$ cat config.mk
export PLATFORM = ihp-sg13g2
export DESIGN_NAME = spi_flash_target
export DESIGN_NICKNAME = d
export VERILOG_FILES = /design/src/rtl/spi_flash_target.sv
export SDC_FILE = /design/constraint.sdc
export NUM_CORES = 1
export LEC_CHECK = 0
export ABC_AREA = 1
export ABC_CLOCK_PERIOD_IN_PS = 1850
export BUFFER_PORTS_ARGS = -buffer_cell sg13g2_buf_2
export CAP_MARGIN = 15
export CELL_PAD_IN_SITES_DETAIL_PLACEMENT = 1
export CELL_PAD_IN_SITES_GLOBAL_PLACEMENT = 1
export CORE_ASPECT_RATIO = 1.4
export CORE_MARGIN = 35
export CORE_UTILIZATION = 46
export CTS_BUF_LIST = sg13g2_buf_16
export DETAILED_ROUTE_END_ITERATION = 12
export PLACE_DENSITY = 0.85
export SETUP_SLACK_MARGIN = 0.4
export SKIP_LAST_GASP = 1
export SYNTH_ARGS = -nofsm -noshare
export SYNTH_HDL_FRONTEND = slang
export SYNTH_SLANG_ARGS = --single-unit
$ cat constraint.sdc
create_clock -name clk -period 1.85 [get_ports clk]
set_input_delay 0.185 -clock clk [delete_from_list [all_inputs] [get_ports clk]]
set_output_delay 0.185 -clock clk [all_outputs]
set_load 0.1 [all_outputs]
$ cat src/rtl/spi_flash_target.sv
// SPI mode-3 target emulating the READ (0x03) path of a serial NOR flash.
// Fetches bytes through a byte-wide memory port with one-byte prefetch.
//
// state  | meaning
// IDLE   | chip-select released, waiting for cs low
// CMD    | shifting in the 8-bit command byte
// ADDR   | shifting in the 24-bit start address
// DATA   | streaming fetched bytes out on miso, auto-incrementing address
// IGNORE | unsupported command, wait for cs release with miso low
`timescale 1ns/1ps

module spi_flash_target (
  input  logic        clk,
  input  logic        reset_n,
  input  logic        spi_cs,
  input  logic        spi_sclk,
  input  logic        spi_mosi,
  output logic        spi_miso,
  output logic        mem_req,
  output logic [23:0] mem_addr,
  input  logic [7:0]  mem_rdata,
  input  logic        mem_valid,
  output logic        busy,
  output logic        underrun
);

  typedef enum logic [2:0] {IDLE, CMD, ADDR, DATA, IGNORE} state_t;

  logic cs_s1_q, cs_s2_q;
  logic sclk_s1_q, sclk_s2_q, sclk_prev_q;
  logic mosi_s1_q, mosi_s2_q;
  logic sclk_rise, sclk_fall;

  state_t      state_q, state_d;
  logic [2:0]  bit_cnt_q, bit_cnt_d;
  logic [1:0]  byte_cnt_q, byte_cnt_d;
  logic [7:0]  cmd_q, cmd_d;
  logic [23:0] addr_q, addr_d;
  logic [7:0]  tx_q, tx_d;
  logic        miso_q, miso_d;
  logic        req_q, req_d;
  logic        und_q, und_d;
  logic [7:0]  hold_q, hold_d;
  logic        full_q, full_d;
  logic [7:0]  cmd_next;

  always_ff @(posedge clk or negedge reset_n) begin
    if (!reset_n) begin
      cs_s1_q     <= 1'b1;
      cs_s2_q     <= 1'b1;
      sclk_s1_q   <= 1'b1;
      sclk_s2_q   <= 1'b1;
      sclk_prev_q <= 1'b1;
      mosi_s1_q   <= 1'b0;
      mosi_s2_q   <= 1'b0;
    end else begin
      cs_s1_q     <= spi_cs;
      cs_s2_q     <= cs_s1_q;
      sclk_s1_q   <= spi_sclk;
      sclk_s2_q   <= sclk_s1_q;
      sclk_prev_q <= sclk_s2_q;
      mosi_s1_q   <= spi_mosi;
      mosi_s2_q   <= mosi_s1_q;
    end
  end

  assign sclk_rise = sclk_s2_q & ~sclk_prev_q;
  assign sclk_fall = ~sclk_s2_q & sclk_prev_q;
  assign cmd_next  = {cmd_q[6:0], mosi_s2_q};

  always_ff @(posedge clk or negedge reset_n) begin
    if (!reset_n) begin
      state_q    <= IDLE;
      bit_cnt_q  <= 3'd0;
      byte_cnt_q <= 2'd0;
      cmd_q      <= 8'h00;
      addr_q     <= 24'h000000;
      tx_q       <= 8'h00;
      miso_q     <= 1'b0;
      req_q      <= 1'b0;
      und_q      <= 1'b0;
      hold_q     <= 8'h00;
      full_q     <= 1'b0;
    end else begin
      state_q    <= state_d;
      bit_cnt_q  <= bit_cnt_d;
      byte_cnt_q <= byte_cnt_d;
      cmd_q      <= cmd_d;
      addr_q     <= addr_d;
      tx_q       <= tx_d;
      miso_q     <= miso_d;
      req_q      <= req_d;
      und_q      <= und_d;
      hold_q     <= hold_d;
      full_q     <= full_d;
    end
  end

  always_comb begin
    state_d    = state_q;
    bit_cnt_d  = bit_cnt_q;
    byte_cnt_d = byte_cnt_q;
    cmd_d      = cmd_q;
    addr_d     = addr_q;
    tx_d       = tx_q;
    miso_d     = miso_q;
    req_d      = 1'b0;
    und_d      = 1'b0;
    hold_d     = hold_q;
    full_d     = full_q;

    // Responses are only meaningful while streaming; late ones in IDLE are dropped.
    if (state_q == DATA && mem_valid) begin
      hold_d = mem_rdata;
      full_d = 1'b1;
    end

    if (cs_s2_q) begin
      if (state_q != IDLE) begin
        state_d    = IDLE;
        bit_cnt_d  = 3'd0;
        byte_cnt_d = 2'd0;
        full_d     = 1'b0;
        miso_d     = 1'b0;
      end
    end else begin
      case (state_q)
        IDLE: begin
          state_d    = CMD;
          bit_cnt_d  = 3'd0;
          byte_cnt_d = 2'd0;
          cmd_d      = 8'h00;
          miso_d     = 1'b0;
          full_d     = 1'b0;
        end
        CMD: begin
          if (sclk_rise) begin
            cmd_d     = cmd_next;
            bit_cnt_d = bit_cnt_q + 3'd1;
            if (bit_cnt_q == 3'd7)
              state_d = (cmd_next == 8'h03) ? ADDR : IGNORE;
          end
        end
        ADDR: begin
          if (sclk_rise) begin
            addr_d    = {addr_q[22:0], mosi_s2_q};
            bit_cnt_d = bit_cnt_q + 3'd1;
            if (bit_cnt_q == 3'd7) begin
              byte_cnt_d = byte_cnt_q + 2'd1;
              if (byte_cnt_q == 2'd2) begin
                state_d = DATA;
                req_d   = 1'b1;
              end
            end
          end
        end
        DATA: begin
          if (sclk_fall) begin
            bit_cnt_d = bit_cnt_q + 3'd1;
            if (bit_cnt_q == 3'd0) begin
              tx_d   = full_q ? hold_q : 8'hFF;
              und_d  = ~full_q;
              miso_d = tx_d[7];
              full_d = 1'b0;
              addr_d = addr_q + 24'd1;
              req_d  = 1'b1;
            end else begin
              tx_d   = {tx_q[6:0], 1'b0};
              miso_d = tx_q[6];
            end
          end
        end
        IGNORE: begin
          miso_d = 1'b0;
        end
        default: begin
          state_d = IDLE;
        end
      endcase
    end
  end

  assign spi_miso = miso_q;
  assign mem_req  = req_q;
  assign mem_addr = addr_q;
  assign underrun = und_q;
  assign busy     = ~cs_s2_q;

endmodule

### Word level (Yosys, flattened, before mapping)

Index checks and enable logic that the tools add are counted.

* add/subtract/negate cells: 3
* eq/ne operators: 20
* multiplexer cells: 48
* bitwise gates (word level): 6
* reduce and logical (&&, ||, !) cells: 19

Operator list (number)
* 2-to-1 mux 24 bit: 3
* one-hot mux 24 bit (2 select lines): 1
* 2-to-1 mux 3 bit: 11
* adder 24 x 1 -> 24 bit, second input constant: 1
* 2-to-1 mux 1 bit: 19
* inequality test 3 bit, second input constant: 6
* 2-to-1 mux 7 bit: 2
* one-hot mux 7 bit (2 select lines): 1
* one-hot mux 3 bit (4 select lines): 1
* one-hot mux 3 bit (3 select lines): 1
* AND reduction 3 bit: 3
* nonzero test 3 bit: 3
* equality test 8 x 2 -> 1 bit, second input constant: 1
* 2-to-1 mux 2 bit: 4
* 2-to-1 mux 8 bit: 1
* AND reduction 4 bit: 2
* AND reduction 7 bit: 1
* equality test 3 x 2 -> 1 bit, second input constant: 2
* equality test 3 bit, second input constant: 2
* zero test 3 bit: 2
* inequality test 2 x 1 -> 1 bit, second input constant: 3
* inequality test 2 bit, second input constant: 3
* one-hot mux 1 bit (2 select lines): 3
* OR reduction 2 bit: 3
* other kinds (12): 17

* bits in registers: 65
* input port bits: 14

### Logic depth before layout (Yosys ltp)

Gate-level depths: netlist of run 1.

* depth in word-level cells: 7
* mapped depth: 12
* mapped depth without buffers: 12

### Worst setup path after synthesis of run 1

Ideal clock, no wire load.

* path type: flip-flop to flip-flop
* start point: register addr_q[2] (netlist: mem_addr[2])
* end point: register addr_q[21] (netlist: mem_addr[21])
* arrival: 1.713 ns
* path slack: 0.016 ns
* cell stages (with the launch flop): 12
* path buffers: 0
* period minus slack after synthesis: 1.834 ns
* cell sequence: dfrbpq_1 nand2_2 nor3_2 nand4_1 nor3_2 nand4_1 nor4_2 nand3_1 nand2_1 nand3_1 nand2_1 nand2_1

* longest elaborated chain between the ends: 4

RTL lines
* from (decl): RTL line 38 `logic [23:0] addr_q, addr_d;`
* from (signal assigned): RTL line 89 `addr_q <= addr_d;`
* adder 24 x 1 -> 24 bit: RTL line 165 `addr_d = addr_q + 24'd1;`
* 2-to-1 mux 24 bit: RTL line 160 `if (bit_cnt_q == 3'd0) begin`
* 2-to-1 mux 24 bit: RTL line 158 `if (sclk_fall) begin`
* one-hot mux 24 bit (2 select lines): RTL line 127 `case (state_q)`

No other way between the ends. The select of a mux whose other input is x is not followed.
A chain may end at the register's enable or synchronous reset.

### Worst setup path in the final report of run 1

* start point: register addr_q[3] (netlist: mem_addr[3])
* end point: register addr_q[23] (netlist: mem_addr[23])

The elaborated chain is that of the path after synthesis.

==> results by group, run 1 <==
Run status
  – Status: finished, violations left
  – Failing checks: max-fanout violations

Cells and area
  – Antenna cell count: 0
  – Most frequent cells in the layout: 70 x inv_1, 57 x nand2_1, 56 x dfrbpq_1
  – Layout cell share with drive strength beyond 1: 20.6%
  – Fin area: 7570 um^2
  – Commonest non-fill, non-tap cell in the layout: inv_1
  – Nets: 495
  – Utilization after layout: 62.0%
  – Area grow syn2layout: 28.9%

Yosys
  – Dominant cells by area after synthesis: dfrbpq_1 54%, o21ai_1 7.6%, nand2_1 7.2%
  – Synth top area share: 54.2%
  – Post-synthesis cell count: 372
  – Synth warnings: 1
  – Seq/Total Area, Yosys: 54.2%
  – Syn nets: 386
  – Cell taking the most area after synthesis: dfrbpq_1
  – Ys flop type: dfrbpq_1
  – Yosys cell types: 28
  – #FFs+latches synth: 65
  – Syn avg cell area: 15.8 um^2
  – Mapped Area: 5870 um^2

Floorplan
  – Core area: 12200 um^2
  – Die area: 33700 um^2
  – Starting density of the core: 48.1%
  – DIE WIDTH: 166 um
  – Io pins: 42
  – Row cnt: 34
  – N_taps: 0
  – Die Ht: 204 um

Min path
  – Hold Path Class: in2reg

Clocking
  – # hold bufs at CTS: 0
  – Bufs on Longest Clock Path: 2
  – CTS H-tree lvls: 4
  – Skew-Pair Late Insertion Delay: 0.21 ns
  – Clk slew on worst S/H paths: 0.02 ns
  – Num CTS Buffers: 17
  – CTS tree: done
  – CTS sink count: 65
  – Clock Tree Root: buf_16

Place
  – DP HPWL: 9920 um
  – Number of port buffers: 41
  – Final GP Congestion: 0.507
  – Area post-placement: 6440 um^2

Critical path
  – Crit path launch type: register
  – Reg-to-reg endpoint: mem_addr[23]$_DFFE_PN0P_
  – CP max FO: 3
  – Flop-to-flop setup slack: 0.18 ns
  – RR Startpoint: mem_addr[3]$_DFFE_PN0P_
  – Critical path capture point type: register
  – Reg2Reg Depth: 13
  – Worst Setup SP: mem_addr[3]$_DFFE_PN0P_
  – Crit path DAT: 1.76 ns
  – Crit path to: mem_addr[23]$_DFFE_PN0P_
  – Critical Path RT: 1.94 ns
  – CP Class: reg2reg

STA
  – Least-Margin Pin Slew: 0.269 ns
  – Max-fanout violation count: 1
  – FMAX: 599 MHz
  – Slew Viols, Final: 0
  – RSZ-0062 raised after global routing: true
  – Worst clock skew: 0.00901 ns
  – TNS Setup: 0 ns
  – Min Tclk post-route: 1.67 ns
  – Worst hold margin: 0.0654 ns
  – Hold Vio Cnt, Final: 0
  – Final setup violation count: 0
  – Tcrit/Tclk final: 90.3%
  – Rel. slew slack: 89.3%

Detailed routing
  – Final ANT Viol Nets: 0
  – Length of routed wiring on Metal2: 8720 um
  – Wire length on Metal3: 5450 um
  – Post-DR vias/cell: 6.17
  – Metal4 routed wirelength: 685 um
  – Router iterations before antenna repair: 4
  – Final wirelength: 14900 um
  – DRT iter0 DRCs: 227
  – DR vias: 3047
  – Top Metal Used: Metal4
  – DRC: 0
  – WL/cell: 30.1 um

Power and ir drop
  – Sequential fraction of design power: 46.1%
  – Combinational share of power: 16.0%
  – PD cells: 658 nW/um^2
  – Switch Pwr: 1.23 mW
  – P_leak: 282 nW
  – Clock share of power: 38.0%
  – VDD IR max: 0.00518 V
  – Net Sw Frac: 24.7%
  – Internal power: 3.76 mW
  – Pwr Total: 4.98 mW

Global routing
  – Antenna violations before repair: 0
  – Total track usage: 5.59%
  – Largest net degree at the start of global routing: 17
  – Vias in the first global route: 3009
  – Global-route wire length before repair: 21100 um
  – Total gr overflow: 0

Flow run
  – Max Cap Viol: 0
-- sequential cells by signal, summed over array words and instances, names as in the netlist, 2 cells and up --
signal,cells
cmd_q,7
byte_cnt_q,2
state_q,3
bit_cnt_q,3
tx_q,7
mem_addr,24
hold_q,8
-- per-stage QoR --
stage	std cells	setup WS, ns
floorplan	372	0.198
global placement	435	0.248
detailed placement	435	0.162
CTS	482	0.271
global route	494	0.0431
finish	494	0.180
-- cell type report --
type,count,area (um^2)
fill,823,4640
sequential,65,3200
multi-input combinational,240,2340
timing repair buffer,98,836
clock buffer,17,771
inverter,59,339
clock inverter,15,81.6
-- worst max-delay path: stages, from the launching register on --
cell and delay, ns:
dfrbpq_2 0.20, inv_4 0.03, nor3_2 0.10, nand4_1 0.11
buf_2 0.12, nor3_2 0.13, nand4_1 0.13, buf_2 0.12
buf_2 0.08, nor3_2 0.12, nand4_1 0.13, nand2_1 0.07
nand3_1 0.09, xnor2_1 0.10
-- routing by layer --
| layer | up-vias | global-route usage (%) |
|---|---|---|
| Metal5 | - | 0 |
| Metal4 | 0 | 0.0781 |
| Metal3 | 101 | 7.80 |
| Metal2 | 1420 | 15.2 |
| Metal1 | 1526 | - |
-- synthesized netlist by cell type (2+ instances only) --
cell type / n
inv_1: 56
nand3b_1: 3
nand4_1: 6
nand3_1: 9
a21oi_1: 24
nor2_1: 26
inv_2: 2
o21ai_1: 49
xnor2_1: 7
nor2b_1: 2
buf_4: 3
dfrbpq_1: 65
nand2_1: 58
a22oi_1: 12
mux2_1: 10
nand2b_1: 4
xor2_1: 4
nor3_2: 3
a21o_1: 2
buf_1: 5
nor3_1: 15
-- power groups by stage --
stage	Clock (mW)	Combinational, mW	Sequential, mW
2_1_floorplan	0	0.366	2.44
3_3_place_gp	0	0.701	2.29
3_5_place_dp	0	0.736	2.30
4_1_cts	1.90	0.751	2.29
5_1_grt	1.97	0.871	2.31
6_report	1.89	0.796	2.30
-- worst min path at each step --
stage / startpoint / end / slack, ns / cells past startpoint
final: spi_mosi / mosi_s1_q$_DFF_PN0_ / 0.07 / 1
after floorplan: cs_s1_q$_DFF_PN1_ / cs_s2_q$_DFF_PN1_ / 0.18 / 0
after global routing: spi_mosi / mosi_s1_q$_DFF_PN0_ / 0.05 / 1
after detailed placement: mosi_s1_q$_DFF_PN0_ / mosi_s2_q$_DFF_PN0_ / 0.19 / 0
after CTS: spi_mosi / mosi_s1_q$_DFF_PN0_ / 0.05 / 1
after global placement: sclk_s1_q$_DFF_PN1_ / sclk_s2_q$_DFF_PN1_ / 0.18 / 0
-- cells by family after synthesis --
logic type	Yosys count	share of synthesized area (%)
compound gates	89	14.4
xor+xnor	11	2.72
flops	65	54.2
simple gates	130	18.6
buf+inv	67	6.98
mux	10	3.09
-- repair_timing --
| item | 4_1_cts | 5_1_grt |
|---|---|---|
| setup buffers | 15 | 12 |
| endpoints found under the setup margin | 22 | 31 |
| resized for setup | 6 | 13 |
| pin swaps | 7 | 14 |
(Power assumes the default switching activity.)
==> inputs of run 2 (changes only) <==
--- a/config.mk
+++ b/config.mk
@@ -13,10 +13,10 @@
 export CELL_PAD_IN_SITES_GLOBAL_PLACEMENT = 1
 export CORE_ASPECT_RATIO = 1.4
 export CORE_MARGIN = 35
-export CORE_UTILIZATION = 46
-export CTS_BUF_LIST = sg13g2_buf_16
+export CORE_UTILIZATION = 47
+export CTS_BUF_LIST = sg13g2_buf_4
 export DETAILED_ROUTE_END_ITERATION = 12
-export PLACE_DENSITY = 0.85
+export PLACE_DENSITY = 0.86
 export SETUP_SLACK_MARGIN = 0.4
 export SKIP_LAST_GASP = 1
 export SYNTH_ARGS = -nofsm -noshare
==> run 2 against run 1 <==
Against the previous run: the flow still finishes with violations (max-fanout violations); first-iteration DRC count fell by 43%; clock-buffer cell count is the same; routed wire length down 15%; critical path depth stayed put; sequential share of layout area up 3.7 points; sequential power barely moved; critical endpoint is now mem_addr[22]$_DFFE_PN0P_; hold slack better by 0.031 ns; global-route usage is 0.46 points lower; worst setup slack better by 0.10 ns.
==> results by group, run 2 (synthesis results as in run 1) <==
Cells and area
  – Area grow syn2layout: 18.6%
  – Layout cell share with drive strength beyond 1: 19.8% (-0.85 points)
  – Largest register FFs: 24 (unchanged)
  – Nets: 486 (-1.8%)
  – Commonest non-fill, non-tap cell in the layout: inv_1
  – Antenna cell count: 0 (unchanged)
  – Most frequent cells in the layout: 70 x inv_1, 57 x nand2_1, 56 x dfrbpq_1
  – Number of fill cells: 833 (+1.2%)
  – Fin area: 6960 um^2 (-8.0%)

Critical path
  – CP max FO: 3 (unchanged)
  – Reg-to-reg endpoint: mem_addr[22]$_DFFE_PN0P_
  – Critical path capture point type: register
  – Critical Path RT: 2.01 ns (+0.07 ns)
  – Crit path DAT: 1.73 ns (-0.03 ns)
  – RR Startpoint: mem_addr[3]$_DFFE_PN0P_
  – Reg2Reg Depth: 13 (unchanged)
  – CP Class: reg2reg
  – Flop-to-flop setup slack: 0.28 ns (+0.10 ns)
  – Crit path launch type: register

Clocking
  – CTS tree: done
  – Bufs on Longest Clock Path: 2 (unchanged)
  – Clock Tree Root: buf_4
  – Skew-Pair Late Insertion Delay: 0.28 ns (+0.07 ns)
  – CTS H-tree lvls: 4 (unchanged)
  – CTS sink count: 65 (unchanged)
  – Clk slew on worst S/H paths: 0.05 ns (+0.03 ns)
  – Num CTS Buffers: 17 (unchanged)

Flow run
  – Max Cap Viol: 0 (unchanged)

Global routing
  – Total gr overflow: 0 (unchanged)
  – Largest net degree at the start of global routing: 17 (unchanged)
  – Global-route wire length before repair: 19600 um (-7.1%)
  – Total track usage: 5.13% (-0.46 points)
  – Vias in the first global route: 2990 (-0.63%)
  – Antenna violations before repair: 0 (unchanged)

Detailed routing
  – DRT iter0 DRCs: 129 (-43%)
  – DR vias: 2887 (-5.3%)
  – Post-DR vias/cell: 5.95 (-3.5%)
  – Final ANT Viol Nets: 0 (unchanged)
  – WL/cell: 26.1 um (-13%)
  – Router iterations before antenna repair: 4 (unchanged)
  – DRC: 0 (unchanged)
  – Final wirelength: 12700 um (-15%)

Run status
  – Failing checks: max-fanout violations
  – Status: finished, violations left

STA
  – Rel. slew slack: 89.8% (+0.53 points)
  – Worst clock skew: 0.00582 ns (-0.00318 ns)
  – Tcrit/Tclk final: 84.7% (-5.6 points)
  – TNS Setup: 0 ns (unchanged)
  – Final setup violation count: 0 (unchanged)
  – FMAX: 638 MHz (+6.6%)
  – Least-Margin Pin Slew: 0.256 ns (-0.0133 ns)
  – RSZ-0062 raised after global routing: true
  – Max-fanout violation count: 1 (unchanged)
  – Min Tclk post-route: 1.57 ns (-0.103 ns)
  – Hold Vio Cnt, Final: 0 (unchanged)
  – Slew Viols, Final: 0 (unchanged)

Min path
  – Hold Path Class: in2async

Power and ir drop
  – P_leak: 300 nW (+6.3%)
  – Pwr Total: 3.73 mW (-25%)
  – VDD IR max: 0.00508 V (-2.0%)
  – PD cells: 535 nW/um^2 (-19%)

Floorplan
  – Io pins: 42 (unchanged)
  – Row cnt: 34 (unchanged)
  – Starting density of the core: 48.6% (+0.49 points)
  – Die area: 33300 um^2 (-1.3%)
  – Core area: 12100 um^2 (-1.0%)
  – N_taps: 0 (unchanged)
  – Die Ht: 202 um (-0.70%)
  – DIE WIDTH: 164 um (-0.62%)

Place
  – Final GP Congestion: 0.507 (about the same)
  – DP HPWL: 9350 um (-5.8%)
  – Number of port buffers: 41 (unchanged)
  – Area post-placement: 6390 um^2 (-0.73%)
==> run 2: changes by cell type in the layout (fill, tap and decap cells not counted), sizes merged <==
cell,before,now
buf,115,103
dlygate4sd3,0,3
==> run 2: metal layers <==
metal	vias to the layer above	global-route usage (%)	wire, um
Metal4	2	0	420
Metal1	1503	-	-
Metal5	-	0	18
Metal2	1317	13.6	7200
Metal3	65	7.47	5040
==> run 2: worst max path at each step <==
stage | start | to | slack (ns) | depth (start not counted)
6_report | mem_addr[3]$_DFFE_PN0P_ | mem_addr[22]$_DFFE_PN0P_ | 0.28 | 13
3_5_place_dp | mem_addr[2]$_DFFE_PN0P_ | mem_addr[19]$_DFFE_PN0P_ | 0.10 | 9
3_3_place_gp | mem_addr[2]$_DFFE_PN0P_ | mem_addr[21]$_DFFE_PN0P_ | 0.23 | 11
2_1_floorplan | mem_addr[2]$_DFFE_PN0P_ | mem_addr[21]$_DFFE_PN0P_ | 0.20 | 11
4_1_cts | mem_addr[2]$_DFFE_PN0P_ | mem_addr[19]$_DFFE_PN0P_ | 0.27 | 11
5_1_grt | mem_addr[7]$_DFFE_PN0P_ | mem_addr[22]$_DFFE_PN0P_ | 0.14 | 13
==> run 2: repair_timing <==
| item | 4_1_cts | 5_1_grt |
|---|---|---|
| resized for setup | 4 | 10 |
| endpoints found under the hold margin | 3 | 0 |
| setup buffers | 9 | 10 |
| hold buffers | 3 | 0 |
| pin swaps | 5 | 10 |
| cloned | 0 | 0 |
| setup endpoints to repair | 15 | 21 |
==> run 2: power by group <==
part	internal [mW]	switching, mW
registers	2.17	0.103
clock network	0.359	0.363
logic	0.210	0.522
total	2.74	0.989
==> run 2: stage by stage <==
stage	setup slack (ns)	hold WS (ns)	utilization [%]	cells
after floorplan	0.198	0.184	-	372
after global placement	0.231	0.187	52.8	431
after detailed placement	0.101	0.186	52.8	431
after CTS	0.268	0.0763	56.6	475
after global routing	0.141	0.0521	57.6	485
final	0.284	0.0961	57.6	485
==> run 2: area by class of cell <==
type                       instances  area (um^2)  share of cell area (%)
inverter                          59          332                    4.77
timing repair buffer              89          764                    11.0
clock inverter                    15         81.6                    1.17
clock buffer                      17          247                    3.54
multi-input combinational        240         2340                    33.6
sequential                        65         3200                    46.0
==> run 2: worst max-delay path: stages (launching register included) <==
cell      delay (ns)
dfrbpq_2        0.20
inv_2           0.04
nor3_2          0.10
nand4_1         0.19
nor3_2          0.14
nand3_1         0.13
nor3_2          0.11
nand3_1         0.14
buf_1           0.11
nor3_2          0.06
nand3_1         0.09
nand2_1         0.05
nand2_1         0.05
nand2_1         0.03
==> inputs of run 3 (changes only) <==
--- a/config.mk
+++ b/config.mk
@@ -6,17 +6,17 @@
 export NUM_CORES = 1
 export LEC_CHECK = 0
 export ABC_AREA = 1
-export ABC_CLOCK_PERIOD_IN_PS = 1850
+export ABC_CLOCK_PERIOD_IN_PS = 1300
 export BUFFER_PORTS_ARGS = -buffer_cell sg13g2_buf_2
 export CAP_MARGIN = 15
 export CELL_PAD_IN_SITES_DETAIL_PLACEMENT = 1
 export CELL_PAD_IN_SITES_GLOBAL_PLACEMENT = 1
 export CORE_ASPECT_RATIO = 1.4
 export CORE_MARGIN = 35
-export CORE_UTILIZATION = 47
+export CORE_UTILIZATION = 42
 export CTS_BUF_LIST = sg13g2_buf_4
 export DETAILED_ROUTE_END_ITERATION = 12
-export PLACE_DENSITY = 0.86
+export PLACE_DENSITY = 0.81
 export SETUP_SLACK_MARGIN = 0.4
 export SKIP_LAST_GASP = 1
 export SYNTH_ARGS = -nofsm -noshare
==> constraint.sdc (replaced) <==
create_clock -name clk -period 1.3 [get_ports clk]
set_input_delay 0.13 -clock clk [delete_from_list [all_inputs] [get_ports clk]]
set_output_delay 0.13 -clock clk [all_outputs]
set_load 0.1 [all_outputs]
==> run 3 against run 2 <==
Against the previous run: the flow finishes with violations (max-fanout violations, negative setup slack); hold slack worse by 0.049 ns; combinational power grew 130%; fmax is 2.0% lower; register-to-register slack worse by 0.58 ns; die area up 7.2%; routed wire length up 38%; largest power group unchanged; highest routed layer unchanged.
==> results by group, run 3 (synthesis results as in run 1) <==
Floorplan
  – DIE WIDTH: 170 um (+3.3%)
  – Io pins: 42 (unchanged)
  – Die Ht: 210 um (+3.8%)
  – Row cnt: 36 (+5.9%)
  – N_taps: 0 (unchanged)
  – Starting density of the core: 43.2% (-5.3 points)
  – Die area: 35700 um^2 (+7.2%)
  – Core area: 13600 um^2 (+12%)

STA
  – Final setup violation count: 14 (+14)
  – RSZ-0062 raised after global routing: true
  – Rel. slew slack: 90.1% (+0.28 points)
  – Tcrit/Tclk final: 123% (+38 points)
  – Hold Vio Cnt, Final: 0 (unchanged)
  – Worst setup margin: -0.299 ns (-0.582 ns)
  – Slew Viols, Final: 0 (unchanged)
  – Worst clock skew: 0.0138 ns (+0.00801 ns)
  – Worst hold margin: 0.0473 ns (-0.0488 ns)
  – Least-Margin Pin Slew: 0.249 ns (-0.00690 ns)
  – Min Tclk post-route: 1.60 ns (+0.0323 ns)
  – FMAX: 625 MHz (-2.0%)
  – Max-fanout violation count: 1 (unchanged)

Power and ir drop
  – Switch Pwr: 1.74 mW (+76%)
  – Combinational share of power: 27.9% (+8.2 points)
  – PD cells: 689 nW/um^2 (+29%)
  – VDD IR max: 0.00722 V (+42%)
  – Net Sw Frac: 29.0% (+2.5 points)
  – P_leak: 312 nW (+3.9%)
  – Clock share of power: 17.9% (-1.5 points)
  – Internal power: 4.26 mW (+56%)
  – Sequential fraction of design power: 54.2% (-6.8 points)

Critical path
  – Bufs and invs on worst path: 0 (-2)
  – Slowest cell on crit path: dfrbpq_2
  – Worst-path cell chain: nand2_2, nor3_2, nand4_1, nor3_2, nand3_1, nor3_2, nand3_1, o21ai_1, nand3_1, xnor2_1
  – Max stage delay on crit path: 0.20 ns (about the same)
  – CP max FO: 3 (unchanged)
  – Largest delay share family, worst path: simple AND/OR/NAND/NOR gates
  – CP Class: reg2reg
  – Crit path DAT: 1.77 ns (+0.04 ns)
  – Crit path launch type: register
  – Critical path capture point type: register
  – Critical Path RT: 1.47 ns (-0.54 ns)

Global routing
  – GRT Metal3 Usage: 7.34% (-0.13 points)
  – Metal2 Use GR: 17.7% (+4.1 points)
  – Antenna violations before repair: 0 (unchanged)
  – Total gr overflow: 0 (unchanged)
  – Global-route wire length before repair: 24200 um (+23%)
  – GRT busiest layer: Metal2
  – Total track usage: 6.11% (+0.98 points)
  – Largest net degree at the start of global routing: 17 (unchanged)
  – Vias in the first global route: 3369 (+13%)
  – Metal4 Track Usage GR: 0.477% (+0.48 points)

Place
  – Area post-placement: 6870 um^2 (+7.6%)
  – Final GP Congestion: 0.492 (-3.1%)
  – Number of port buffers: 41 (unchanged)
  – DP HPWL: 10400 um (+11%)

Clocking
  – Clock Tree Root: buf_4
  – Num CTS Buffers: 17 (unchanged)
  – CTS tree: done
  – CTS H-tree lvls: 4 (unchanged)
  – Bufs on Longest Clock Path: 2 (unchanged)
  – Clk slew on worst S/H paths: 0.05 ns (about the same)
  – Skew-Pair Late Insertion Delay: 0.29 ns (about the same)
  – CTS sink count: 65 (unchanged)

Detailed routing
  – Router iterations before antenna repair: 5 (+1)
  – DRT iter0 DRCs: 261 (+100%)
  – WL/cell: 30.8 um (+18%)
  – DRC: 0 (unchanged)
  – Final wirelength: 17500 um (+38%)
  – Post-DR vias/cell: 6.26 (+5.2%)
  – DR vias: 3562 (+23%)
  – Final ANT Viol Nets: 0 (unchanged)

Cells and area
  – Antenna cell count: 0 (unchanged)
  – Fin area: 8700 um^2 (+25%)
  – Nets: 570 (+17%)
  – Utilization after layout: 64.0% (+6.5 points)
  – Layout cell share with drive strength beyond 1: 36.9% (+17 points)
  – Area grow syn2layout: 48.2%
  – Commonest non-fill, non-tap cell in the layout: buf_1
  – Most frequent cells in the layout: 78 x buf_1, 56 x inv_1, 49 x o21ai_1
  – Largest register FFs: 24 (unchanged)

Flow run
  – Max Cap Viol: 0 (unchanged)

Run status
  – Failing checks: max-fanout violations, negative setup slack
  – Status: finished, violations left

Min path
  – Hold Path Class: in2reg
run 3: cell count changes in the layout (fill, tap and decap cells not counted), moves of 12 or more:
| cell | change |
|---|---|
| a21oi_1 | -12 |
| a21oi_2 | +12 |
| buf_1 | +42 |
| buf_8 | +29 |
| inv_1 | -14 |
| nand2_1 | -18 |
| nand2_2 | +18 |
| nor2_1 | -16 |
| nor2_2 | +16 |
run 3: what timing repair did:
item | 4_1_cts | 5_1_grt
hold buffers | 3 | 6
setup buffers | 45 | 19
gates resized for setup | 101 | 47
setup endpoints to repair | 79 | 79
endpoints found under the hold margin | 3 | 6
pin swaps | 24 | 23
run 3: worst paths after layout:
kind,startpoint,endpoint,slack (ns),depth (start not counted)
min reg2reg,mosi_s1_q$_DFF_PN0_,mosi_s2_q$_DFF_PN0_,0.20,0
min in group asynchronous,reset_n,mem_addr[14]$_DFFE_PN0P_,0.09,1
max reg2reg,mem_addr[2]$_DFFE_PN0P_,mem_addr[20]$_DFFE_PN0P_,-0.30,10
max in group asynchronous,reset_n,tx_q[0]$_DFFE_PN0P_,0.79,3
max,mem_addr[2]$_DFFE_PN0P_,mem_addr[20]$_DFFE_PN0P_,-0.30,10
min,mem_rdata[6],hold_q[6]$_DFFE_PN0P_,0.05,2
run 3: per-stage QoR:
step	power, mW	setup WS (ns)	setup TNS (ns)	cells
6_report	6.00	-0.299	-2.84	569
5_1_grt	6.24	-0.481	-5.30	569
4_1_cts	5.74	-0.231	-1.88	544
3_5_place_dp	4.41	-0.262	-1.67	464
3_3_place_gp	4.37	-0.174	-1.01	464
2_1_floorplan	4.06	-0.352	-2.68	372
run 3: final cells by class:
type / count / area [um^2]
multi-input cells: 240 / 2580
repair buffers: 173 / 2190
flip-flops and latches: 65 / 3220
clock inverters: 15 / 81.6
clock buffers: 17 / 247
inverters: 59 / 386
fillers: 881 / 4880
run 3: power by group through the flow:
stage	combinational (mW)	clock, mW	sequential (mW)
3_5_place_dp	1.15	0	3.27
4_1_cts	1.46	1.05	3.23
2_1_floorplan	0.577	0	3.48
5_1_grt	1.80	1.16	3.27
6_report	1.67	1.07	3.25
3_3_place_gp	1.11	0	3.26
run 3: routing by layer:
metal	share of wire [%]	wire (um)
Metal3	34	6000
Metal2	59	10400
Metal5	0.0057	1
Metal4	6.6	1150
